### src/rtl/remap_reg_file.sv
// Register file with a logical-to-physical map: swap any two logical regs, restore identity, debug counter.
// Latency: reads are combinational; writes, swaps and restores are visible on reads one cycle after the edge.
// Backpressure: none; every command completes in a single cycle, so the block is always ready.
module remap_reg_file #(
    parameter int W    = 8,
    parameter int NREG = 4,
    parameter int AW   = $clog2(NREG),
    parameter int CNTW = 8
) (
    input  logic            clk,
    input  logic            reset,
    input  logic [AW-1:0]   rd_addrA,
    input  logic [AW-1:0]   rd_addrB,
    input  logic            wr_en,
    input  logic [AW-1:0]   wr_addr,
    input  logic [W-1:0]    dat_in,
    input  logic            swap_en,
    input  logic [AW-1:0]   swap_a,
    input  logic [AW-1:0]   swap_b,
    input  logic            restore,
    output logic [W-1:0]    datA_out,
    output logic [W-1:0]    datB_out,
    output logic [AW-1:0]   phys_A,
    output logic            swapped,
    output logic [CNTW-1:0] swap_cnt
);

    logic [W-1:0]  data    [NREG];
    logic [AW-1:0] map     [NREG];
    logic [AW-1:0] map_nxt [NREG];
    logic          swap_hit;
    logic          map_nxt_ident;

    // Reads go through the current map; a write in the same cycle is not bypassed.
    assign phys_A   = map[rd_addrA];
    assign datA_out = data[map[rd_addrA]];
    assign datB_out = data[map[rd_addrB]];

    // Next map: restore beats swap, a self-swap is a no-op; also flag whether it is identity.
    always_comb begin
        swap_hit = swap_en && (swap_a != swap_b) && !restore;
        for (int i = 0; i < NREG; i++) begin
            map_nxt[i] = map[i];
        end
        if (restore) begin
            for (int i = 0; i < NREG; i++) begin
                map_nxt[i] = AW'(i);
            end
        end else if (swap_hit) begin
            map_nxt[swap_a] = map[swap_b];
            map_nxt[swap_b] = map[swap_a];
        end
        map_nxt_ident = 1'b1;
        for (int i = 0; i < NREG; i++) begin
            if (map_nxt[i] != AW'(i)) begin
                map_nxt_ident = 1'b0;
            end
        end
    end

    // State update; the write always targets the physical reg chosen by the pre-edge map.
    always_ff @(posedge clk) begin
        if (!reset) begin
            for (int i = 0; i < NREG; i++) begin
                data[i] <= '0;
                map[i]  <= AW'(i);
            end
            swapped  <= 1'b0;
            swap_cnt <= '0;
        end else begin
            if (wr_en) begin
                data[map[wr_addr]] <= dat_in;
            end
            for (int i = 0; i < NREG; i++) begin
                map[i] <= map_nxt[i];
            end
            swapped <= !map_nxt_ident;
            if (restore) begin
                swap_cnt <= '0;
            end else if (swap_hit && (swap_cnt != {CNTW{1'b1}})) begin
                swap_cnt <= swap_cnt + CNTW'(1);
            end
        end
    end

endmodule
### config.mk
export PLATFORM = asap7
export DESIGN_NAME = remap_reg_file
export DESIGN_NICKNAME = d
export VERILOG_FILES = /design/src/rtl/remap_reg_file.sv
export SDC_FILE = /design/constraint.sdc
export NUM_CORES = 1
export LEC_CHECK = 0
export ABC_CLOCK_PERIOD_IN_PS = 400
export BUFFER_PORTS_ARGS = -buffer_cell BUFx4_ASAP7_75t_R
export CORE_UTILIZATION = 33
export CORNER = BC
export CTS_BUF_LIST = BUFx2_ASAP7_75t_R BUFx4_ASAP7_75t_R BUFx8_ASAP7_75t_R
export DETAILED_ROUTE_END_ITERATION = 6
export GPL_ROUTABILITY_DRIVEN = 0
export SYNTH_ARGS = -nofsm -noshare
export SYNTH_HDL_FRONTEND = slang
export SYNTH_SLANG_ARGS = --single-unit
export TNS_END_PERCENT = 100
### constraint.sdc
# times in ps, capacitances in fF
create_clock -name clk -period 400 [get_ports clk]
set_input_delay 40 -clock clk [delete_from_list [all_inputs] [get_ports clk]]
set_output_delay 40 -clock clk [all_outputs]
set_load 1 [all_outputs]
==> results of run 1 <==
## power groups by stage
stage	clock [mW]	sequential, mW	combinational (mW)
global placement	0	0.210	0.146
global route	0.110	0.203	0.153
floorplan	0	0.208	0.112
CTS	0.105	0.202	0.147
finish	0.103	0.202	0.146
detailed placement	0	0.210	0.146
## final cells by class
class	count	area share [%]
Tap cell	90	4.62
Inverter	60	4.64
Clock inverter	3	0.462
Sequential cell	49	25.1
Timing Repair Buffer	50	9.05
Clock buffer	5	0.898
Multi-Input combinational cell	310	55.2
## layout by cell type (no fill, tap or decap), drive strengths merged, types with 2 or more instances in the layout
cell,instances
OAI21,17
XNOR2,4
INV,63
OR3,25
AND2,12
AND3,35
AOI221,2
OR4,5
NOR2,11
DFFHQN,49
AO31,2
OA21,28
AND4,4
AOI211,5
BUF,55
OA211,33
AOI21,5
OR2,5
NAND2,49
AO21,58
AOI22,3
## flip-flops by register name, summed over array words and instances, names as in the netlist
register,count
data,32
map,8
swap_cnt,8
swapped,1
## worst max-delay path: cells and delay by family (launching register included)
kind	cells	cell delay, ps
AO/OA/AOI/OAI	4	87
flip-flops	1	69
buffers and inverters	2	37
AND/OR/NAND/NOR	1	17
## kinds of logic (layout without fill, tap and decap cells)
family / Yosys count / count (layout) / share of synthesized area, %
buffers and inverters: 85 / 118 / 9.56
AO/OA/AOI/OAI: 158 / 158 / 34.6
flip-flops: 49 / 49 / 28.3
XOR/XNOR: 4 / 4 / 1.30
AND/OR/NAND/NOR: 148 / 148 / 26.2
## worst min path at each step
stage,start,to,slack [ps]
after detailed placement,data[3][4]$_DFFE_PP_,data[3][4]$_DFFE_PP_,40
after global routing,dat_in[4],data[2][4]$_SDFFCE_PN0P_,12
after CTS,dat_in[4],data[0][4]$_SDFFCE_PN0P_,13
final,dat_in[4],data[2][4]$_SDFFCE_PN0P_,13
after global placement,data[3][4]$_DFFE_PP_,data[3][4]$_DFFE_PP_,39
after floorplan,data[3][0]$_DFFE_PP_,data[3][0]$_DFFE_PP_,39
## metal layers
metal	vias up	track usage [%]
M3	200	14.1
M4	28	1.67
M2	2145	16.1
M1	1602	-
M7	-	0
M6	0	0
M5	0	2.04
## through the flow
stage / area [µm²] / total power, mW / hold slack [ps] / setup WS (ps)
5_1_grt: 56.8 / 0.466 / 12.1 / 76.1
3_3_place_gp: 56.1 / 0.356 / 39.5 / 142
4_1_cts: 56.8 / 0.454 / 12.8 / 85.0
2_1_floorplan: 50.5 / 0.320 / 38.6 / 156
3_5_place_dp: 56.1 / 0.356 / 39.6 / 137
6_report: 56.8 / 0.451 / 13.4 / 84.9
==> out/metrics.yaml, run 1 <==
logic_synthesis:
  syn_nets: 467
  ys_async_sr_fraction_pct: 0
  synthTopCellsByCount: "59 x INVx1, 57 x AO21x1, 49 x DFFHQNx1, 49 x NAND2x1, 35 x AND3x1"
  ys_seq_elements: 49
  synthMostInstantiatedCell: "INVx1"
  yosys.area.top_type: "DFFHQNx1"
  avgSynthCellArea_um2: 0.114
  yosysTopAreaCellShare_pct: 28.3
  yosysUniqueCellTypes: 35
  synthCells: 444
  synth.area.top_cells: "DFFHQNx1 28%, AO21x1 9.9%, NAND2x1 8.5%"
  netlist_area_um2: 50.5
  synth-main-ff-cell: "DFFHQNx1"
  yosysSeqAreaShare_pct: 28.3
  ys_warn_count: 1
timing:
  hold_viol: 0
  worst_pin_slew_ps: 75.1
  final_min_period_over_clock_period_pct: 78.8
  fmax_ghz: 3.17
  maxSlewHeadroom_pct: 76.5
  period_minus_slack_ps: 315
  fin_tns_setup_ps: 0
  slew_viol_final: 0
  rsz0062_at_grt: "false"
  skew_ps: 3.41
  setup_viol: 0
pwr:
  p_int_mw: 0.305
  p_leak_nw: 37.2
  power_switching_mw: 0.146
  power_frac_clock_pct: 22.9
  comb_power_share_pct: 32.4
  pwr_density_cell_mw_per_mm2: 7940
  swShare_pct: 32.4
  power_frac_seq_pct: 44.8
  vdd_drop_max_mv: 1.59
worst_setup_path:
  critical_path.endpoint: "datB_out[0]"
  crit_path_end_kind: "primary output"
  slowest_delay_ps: 69
  cp_max_fo: 32
  path_class: "flop to primary output"
  timing.rr.end: "data[2][7]$_SDFFCE_PN0P_"
  crit-reg2reg-launch: "map[1][0]$_SDFF_PN1_"
  setup.worst_path.start: "map[1][0]$_SDFF_PN1_"
  r2r_cells: 6
  critPathLaunchType: "flop"
  path_common_cell: "AO21x1"
  cp.arrival_ps: 275
  worstPathCellList: "NOR2x1 > AO21x1 > AO21x1 > BUFx6f > OA211x2 > AO21x1 > BUFx4"
  rrSetupSlack_ps: 191
  cp_slowest_cell: "DFFHQNx1"
  cp.required_ps: 360
run_status:
  run_status: "finished, final reports clean"
routing:
  avgRoutedWirePerCell_um: 2.08
  drt-initial-drc-count: 111
  first_pass_iters: 3
  viasPerCell: 7.01
  dr_wl_m4_um: 87
  routed.top_layer: "M5"
  vias: 3975
  route.detailed.drc: 0
  m2_length_um: 471
  finalWirelength_um: 1180
  ant_nets: 0
  m3WireLength_um: 580
die:
  io_pins: 50
  floorplan.rows: 45
  coreArea_um2: 150
  die_y_um: 14.4
  initial_core_util_pct: 33.8
  die_x_um: 14.4
  die_area_um2: 206
clock_network:
  clock_path_buffers: 2
  cts.sinks: 49
  cts_max_level: 2
  clk_latency_ps: 45
  path_clk_slew_ps: 23
  cts-root-buf: "BUFx4"
  cts-hold-fix-buffers: 0
  ctsResizeCount: 0
  cts_tree: "built"
  post-cts-setup-buffer-count: 0
  cts_buffers: 5
global_routing:
  grt_pass1_vias: 3680
  grt_usage_pct: 6.99
  grt_remaining_overflow: 0
  grt_first_pass_wirelength_um: 1880
  grt_max_degree: 41
finish:
  post-route-util_pct: 38.0
  fin_nets: 499
  fill_cells: 756
  drive_above_1_share_pct: 30.8
  seqCellArea_um2: 14.3
  final_cells: 567
  syn2layout_area_growth_pct: 12.6
  diodes: 0
  multi_input_comb_area_um2: 31.4
place:
  hpwl_um: 874
  portBuffers: 49
  dpl.cell_count: 559
job:
  cap_violations: 0
worst_hold_path:
  min_path_cells: 2
  worstHoldPathType: "input pin to flop"
Note: power is estimated with default switching activity, not from simulation.
==> run 2, diff against run 1 <==
- ABC_AREA: unset -> 1
- ABC_CLOCK_PERIOD_IN_PS: 400 -> 310
- clock period: 400 -> 310 ps (I/O delays scaled with it)
==> run 2 against run 1 <==
Effect of this change:
- power is 37% higher
- sequential share of layout area is 1.6 points lower
- count of clock-buffer cells in the layout is 1 higher
- critical path type unchanged
- critical path depth is 1 higher
- via count is 0.18% higher
- flip-flop and latch count stayed put
- core utilization is 0.58 points higher
- first-iteration DRC count is 20% lower
- non-clock buffer count is 4 higher
- synthesized cell count is 7.0% higher
==> out/metrics.yaml, run 2 <==
run_status:
  run_status: "finished, final reports clean"  # unchanged
routing:
  ant_nets: 0  # unchanged
  drt-initial-drc-count: 89  # was 111
  route.detailed.drc: 0  # unchanged
  first_pass_iters: 4  # was 3
  avgRoutedWirePerCell_um: 1.90  # was 2.08 µm
  finalWirelength_um: 1160  # was 1180 µm
  viasPerCell: 6.54  # was 7.01
  vias: 3982  # was 3975
worst_setup_path:
  cp_max_fo: 32  # unchanged
  critPathLaunchType: "flop"  # unchanged
  setup.worst_path.start: "map[0][0]$_SDFF_PN0_"  # was map[1][0]$_SDFF_PN1_
  cp.arrival_ps: 268  # was 275 ps
  crit-reg2reg-launch: "map[0][1]$_SDFF_PN0_"  # was map[1][0]$_SDFF_PN1_
  crit_path_end_kind: "primary output"  # unchanged
  cp.required_ps: 279  # was 360 ps
  path_class: "flop to primary output"  # unchanged
clock_network:
  ctsResizeCount: 0  # unchanged
  path_clk_slew_ps: 21  # was 23 ps
  post-cts-setup-buffer-count: 0  # unchanged
  cts_max_level: 2  # unchanged
  cts-hold-fix-buffers: 0  # unchanged
  clock_path_buffers: 2  # unchanged
  cts_buffers: 5  # unchanged
  clk_latency_ps: 44  # was 45 ps
  cts.sinks: 49  # unchanged
  cts-root-buf: "BUFx4"  # unchanged
  cts_tree: "built"  # unchanged
die:
  io_pins: 50  # unchanged
  initial_core_util_pct: 34.0  # was 33.8%
  die_y_um: 14.7  # was 14.4 µm
  die_x_um: 14.7  # was 14.4 µm
  coreArea_um2: 158  # was 150 µm²
  die_area_um2: 217  # was 206 µm²
  floorplan.rows: 46  # was 45
finish:
  diodes: 0  # unchanged
  largest_register: "data"  # unchanged
  final_common_cell: "NOR2x1"  # was INVx1
  design_area_um2: 60.8  # was 56.8 µm²
  reg.largest.list: "data x32, map x8, swap_cnt x8"  # unchanged
  mostFrequentLayoutCells: "86 x NOR2x1, 73 x INVx1, 56 x AO21x1"  # was 59 x INVx1, 57 x AO21x1, 54 x BUFx4
  drive_above_1_share_pct: 24.8  # was 30.8%
  fin_nets: 540  # was 499
  syn2layout_area_growth_pct: 13.6  # was 12.6%
  largest_reg_flops: 32  # unchanged
  post-route-util_pct: 38.6  # was 38.0%
worst_hold_path:
  worstHoldPathType: "input pin to flop"  # unchanged
  holdCritStartpoint: "dat_in[5]"  # was dat_in[4]
global_routing:
  grt_first_pass_wirelength_um: 1820  # was 1880 µm
  grt_pass1_vias: 3780  # was 3680
  grt_max_degree: 34  # was 41
  grt_remaining_overflow: 0  # unchanged
  grt_usage_pct: 6.64  # was 6.99%
logic_synthesis:
  yosysTopAreaCellShare_pct: 26.7  # was 28.3%
  synthTopCellsByCount: "86 x NOR2x1, 73 x INVx1, 56 x AO21x1"  # was 59 x INVx1, 57 x AO21x1, 49 x DFFHQNx1, 49 x NAND2x1, 35 x AND3x1
  yosysSeqAreaShare_pct: 26.7  # was 28.3%
  ys_warn_count: 1  # unchanged
  ys_async_sr_fraction_pct: 0  # unchanged
  ys_seq_elements: 49  # unchanged
  synth-main-ff-cell: "DFFHQNx1"  # unchanged
  synthMostInstantiatedCell: "NOR2x1"  # was INVx1
  synth.area.top_cells: "DFFHQNx1 27%, NOR2x1 14%, AO21x1 9.1%"  # was DFFHQNx1 28%, AO21x1 9.9%, NAND2x1 8.5%
  yosys.area.top_type: "DFFHQNx1"  # unchanged
  yosysUniqueCellTypes: 24  # was 35
  synthCells: 475  # was 444
  avgSynthCellArea_um2: 0.113  # was 0.114 µm²
  netlist_area_um2: 53.6  # was 50.5 µm²
  syn_nets: 498  # was 467
pwr:
  pwr_density_cell_mw_per_mm2: 10200  # was 7940 mW/mm²
  vdd_drop_max_mv: 2.43  # was 1.59 mV
  p_leak_nw: 34.2  # was 37.2 nW
place:
  portBuffers: 49  # unchanged
  placed_cell_area_um2: 60.0  # was 56.1 µm²
  hpwl_um: 899  # was 874 µm
timing:
  fmax_ghz: 3.35
  worst_pin_slew_ps: 103  # was 75.1 ps
  period_minus_slack_ps: 299
  hold_ws_ps: 5.50  # was 13.4 ps
  hold_viol: 0  # unchanged
  maxSlewHeadroom_pct: 67.9  # was 76.5%
  setup_viol: 0  # unchanged
  final_min_period_over_clock_period_pct: 96.3
  rsz0062_at_grt: "false"  # unchanged
  slew_viol_final: 0  # unchanged
  fin_tns_setup_ps: 0  # unchanged
  skew_ps: 2.92  # was 3.41 ps
job:
  cap_violations: 0  # unchanged
==> run 2: cell types whose count changed in the layout (fill, tap and decap cells not counted), sizes merged, moves of 17 or more <==
| cell | previous run | this run |
|---|---|---|
| AND3 | 35 | 1 |
| AOI21 | 5 | 32 |
| OR3 | 25 | 0 |
| OA22 | 0 | 18 |
| NOR2 | 11 | 87 |
| OA211 | 33 | 1 |
| OAI22 | 0 | 17 |
==> run 2: report_power, final <==
part,switching [mW],internal (mW),leakage (nW)
clock,0.0782,0.0556,0.598
sequential,0.0178,0.258,7.80
combinational,0.111,0.0993,25.8
==> run 2: layer usage <==
metal	global-route usage (%)	wire length, µm	vias to the layer above	part of all wire (%)
M5	1.49	29	0	2.5
M4	2.08	82	32	7.1
M7	0	0	-	0
M1	-	-	1627	-
M3	13.6	569	138	49
M6	0	0	0	0
M2	14.9	477	2185	41
==> run 2: cell families (layout without fill, tap and decap cells) <==
group	count (synthesis)	count (layout)	share of synthesized area, %
XOR/XNOR	8	8	2.42
flip-flops	49	49	26.7
buffers and inverters	92	134	9.12
AO/OA/AOI/OAI	176	176	36.5
AND/OR/NAND/NOR	150	150	25.3
==> run 2: path summary, 6_finish.rpt <==
path | end | slack, ps | cells after the start
max reg2reg | data[3][3]$_DFFE_PP_ | 58 | 7
min | data[2][5]$_SDFFCE_PN0P_ | 6 | 3
min reg2reg | data[0][5]$_SDFFCE_PN0P_ | 35 | 1
max | datB_out[1] | 11 | 8
==> run 2: metrics by stage <==
stage / power (mW) / worst slack (ps) / std cells
floorplan: 0.446 / 103 / 475
global placement: 0.495 / 58.2 / 602
detailed placement: 0.496 / 57.1 / 602
CTS: 0.622 / 16.6 / 609
global route: 0.639 / 5.86 / 609
finish: 0.620 / 11.4 / 609
==> run 2: cell type report <==
type | instances | area (µm²)
Timing Repair Buffer | 54 | 5.50
Fill cell | 820 | 96.8
Tap cell | 92 | 2.68
Inverter | 73 | 3.19
Clock inverter | 1 | 0.0875
Multi-Input combinational cell | 334 | 34.4
Sequential cell | 49 | 14.3
Clock buffer | 6 | 0.685
==> run 2: worst max-delay path, stage by stage (launching register included) <==
cell      delay (ps)
DFFHQNx1          56
INVx1             17
AO21x1            19
AO21x1            17
NAND2x1            8
BUFx3             29
NOR2x1            15
OA22x2            22
BUFx4             18
==> run 3, diff against run 2 <==
--- a/constraint.sdc
+++ b/constraint.sdc
@@ -4,2 +4,2 @@
 set_output_delay 31 -clock clk [all_outputs]
-set_load 1 [all_outputs]
+set_load 5 [all_outputs]
==> run 3 against run 2 <==
Effect of this change:
- combinational power rose by 9.5%
- power is 3.9% higher
- die area is the same
- register-to-register slack improved by 25 ps
- sequential power about the same
- worst setup slack worse by 1.3 ps
- critical path depth unchanged
- first-iteration DRC count fell by 5.6%
- largest cell class unchanged
- largest power group unchanged
==> out/metrics.yaml, run 3 (synthesis gave the netlist of run 2 again) <==
die:
  initial_core_util_pct: 34.0  # unchanged
  die_x_um: 14.7  # unchanged
  die_area_um2: 217  # unchanged
  die_y_um: 14.7  # unchanged
  floorplan.rows: 46  # unchanged
  io_pins: 50  # unchanged
  coreArea_um2: 158  # unchanged
routing:
  avgRoutedWirePerCell_um: 1.90  # about the same
  m2_length_um: 463  # was 477 µm
  dr_wl_m4_um: 81  # was 82 µm
  finalWirelength_um: 1160  # unchanged
  ant_nets: 0  # unchanged
  route.detailed.drc: 0  # unchanged
  m3WireLength_um: 575  # was 569 µm
  first_pass_iters: 4  # unchanged
  viasPerCell: 6.51  # was 6.54
  vias: 3974  # was 3982
  drt-initial-drc-count: 84  # was 89
finish:
  reg.largest.list: "data x32, map x8, swap_cnt x8"  # unchanged
  diodes: 0  # unchanged
  mostFrequentLayoutCells: "86 x NOR2x1, 73 x INVx1, 56 x AO21x1"  # unchanged
  final_common_cell: "NOR2x1"  # unchanged
  drive_above_1_share_pct: 24.9  # was 24.8%
  fin_nets: 540  # unchanged
  fill_cells: 797  # was 820
  largest_register: "data"  # unchanged
  largest_reg_flops: 32  # unchanged
  syn2layout_area_growth_pct: 13.6  # about the same
worst_setup_path:
  timing.rr.end: "data[3][6]$_DFFE_PP_"  # was data[3][3]$_DFFE_PP_
  path_class: "flop to primary output"  # unchanged
  crit_path_end_kind: "primary output"  # unchanged
  critPathLaunchType: "flop"  # unchanged
  crit-reg2reg-launch: "map[0][1]$_SDFF_PN0_"  # unchanged
  cp.required_ps: 279  # about the same
  cp_max_fo: 32  # unchanged
  rrSetupSlack_ps: 82  # was 58 ps
  r2r_cells: 7  # unchanged
  cp.arrival_ps: 269  # was 268 ps
pwr:
  p_leak_nw: 34.1  # was 34.2 nW
  total_power_mw: 0.644  # was 0.620 mW
  vdd_drop_max_mv: 3.41  # was 2.43 mV
  pwr_density_cell_mw_per_mm2: 10600  # was 10200 mW/mm²
global_routing:
  grt_usage_pct: 6.65  # was 6.64%
  grt_first_pass_wirelength_um: 1850  # was 1820 µm
  grt_max_degree: 34  # unchanged
  grt_pass1_vias: 3857  # was 3780
  grt_remaining_overflow: 0  # unchanged
clock_network:
  path_clk_slew_ps: 22  # was 21 ps
  cts-hold-fix-buffers: 0  # unchanged
  cts.sinks: 49  # unchanged
  cts-root-buf: "BUFx4"  # unchanged
  cts_max_level: 2  # unchanged
  cts_buffers: 5  # unchanged
  post-cts-setup-buffer-count: 0  # unchanged
  ctsResizeCount: 0  # unchanged
  clock_path_buffers: 2  # unchanged
  clk_latency_ps: 44  # about the same
  cts_tree: "built"  # unchanged
timing:
  period_minus_slack_ps: 300  # was 299 ps
  skew_ps: 2.94  # was 2.92 ps
  slew_viol_final: 0  # unchanged
  worst_pin_slew_ps: 89.2  # was 103 ps
  rsz0062_at_grt: "false"  # unchanged
  final_min_period_over_clock_period_pct: 96.7  # was 96.3%
  fin_tns_setup_ps: 0  # unchanged
  maxSlewHeadroom_pct: 72.1  # was 67.9%
  hold_viol: 0  # unchanged
  fmax_ghz: 3.33  # was 3.35 GHz
  setup_viol: 0  # unchanged
worst_hold_path:
  min_path_cells: 3  # unchanged
  holdCritStartpoint: "dat_in[2]"  # was dat_in[5]
  worstHoldPathType: "input pin to flop"  # unchanged
  min_to: "data[2][2]$_SDFFCE_PN0P_"  # was data[2][5]$_SDFFCE_PN0P_
place:
  hpwl_um: 890  # was 899 µm
  portBuffers: 49  # unchanged
job:
  cap_violations: 0  # unchanged
run_status:
  run_status: "finished, final reports clean"  # unchanged
==> run 3: worst max-delay path: stages, from the launching register on <==
cell	delay, ps
DFFHQNx1	56
INVx1	17
AO21x1	19
AO21x1	17
NAND2x1	8
BUFx3	32
NOR2x1	14
OA22x2	22
BUFx4	22
==> run 3: layout make-up <==
cell class / instances / area (µm²) / share of cell area (%)
clock buffer: 6 / 0.685 / 1.13
sequential: 49 / 14.3 / 23.5
inverter: 73 / 3.19 / 5.25
multi-input combinational: 334 / 34.4 / 56.5
clock inverter: 2 / 0.160 / 0.264
timing repair buffer: 54 / 5.44 / 8.94
tap: 92 / 2.68 / 4.41
==> run 3: metal layers <==
layer  vias to the layer above  part of all wire, %  track usage [%]
M5                           0                  3.3             1.53
M6                           0                    0                0
M4                          40                  7.0             1.80
M7                           -                    0                0
M1                        1628                    -                -
M2                        2126                   40             14.8
M3                         180                   50             14.0
==> run 3: report_power, final <==
part           switching (mW)  internal (mW)
Combinational           0.130         0.0994
Sequential             0.0177          0.258
Clock                  0.0809         0.0572
==> run 3: worst max path at each step <==
stage,slack (ps),startpoint,depth (start not counted),endpoint
global placement,66,map[0][1]$_SDFF_PN0_,7,datA_out[1]
CTS,14,map[0][0]$_SDFF_PN0_,8,datB_out[2]
finish,10,map[0][0]$_SDFF_PN0_,8,datB_out[1]
floorplan,88,map[0][1]$_SDFF_PN0_,7,datA_out[0]
global route,2,map[0][0]$_SDFF_PN0_,8,datB_out[3]
detailed placement,66,map[0][0]$_SDFF_PN0_,8,datA_out[5]
==> run 3: metrics by stage <==
step	util (%)	instances	area, µm²	setup WS [ps]	hold slack [ps]
floorplan	-	475	53.6	87.7	33.4
global route	38.6	610	60.8	1.88	4.57
global placement	38.1	602	60.0	66.5	34.0
finish	38.6	610	60.8	10.1	5.40
CTS	38.6	610	60.8	13.5	5.17
detailed placement	38.1	602	60.0	65.6	34.4
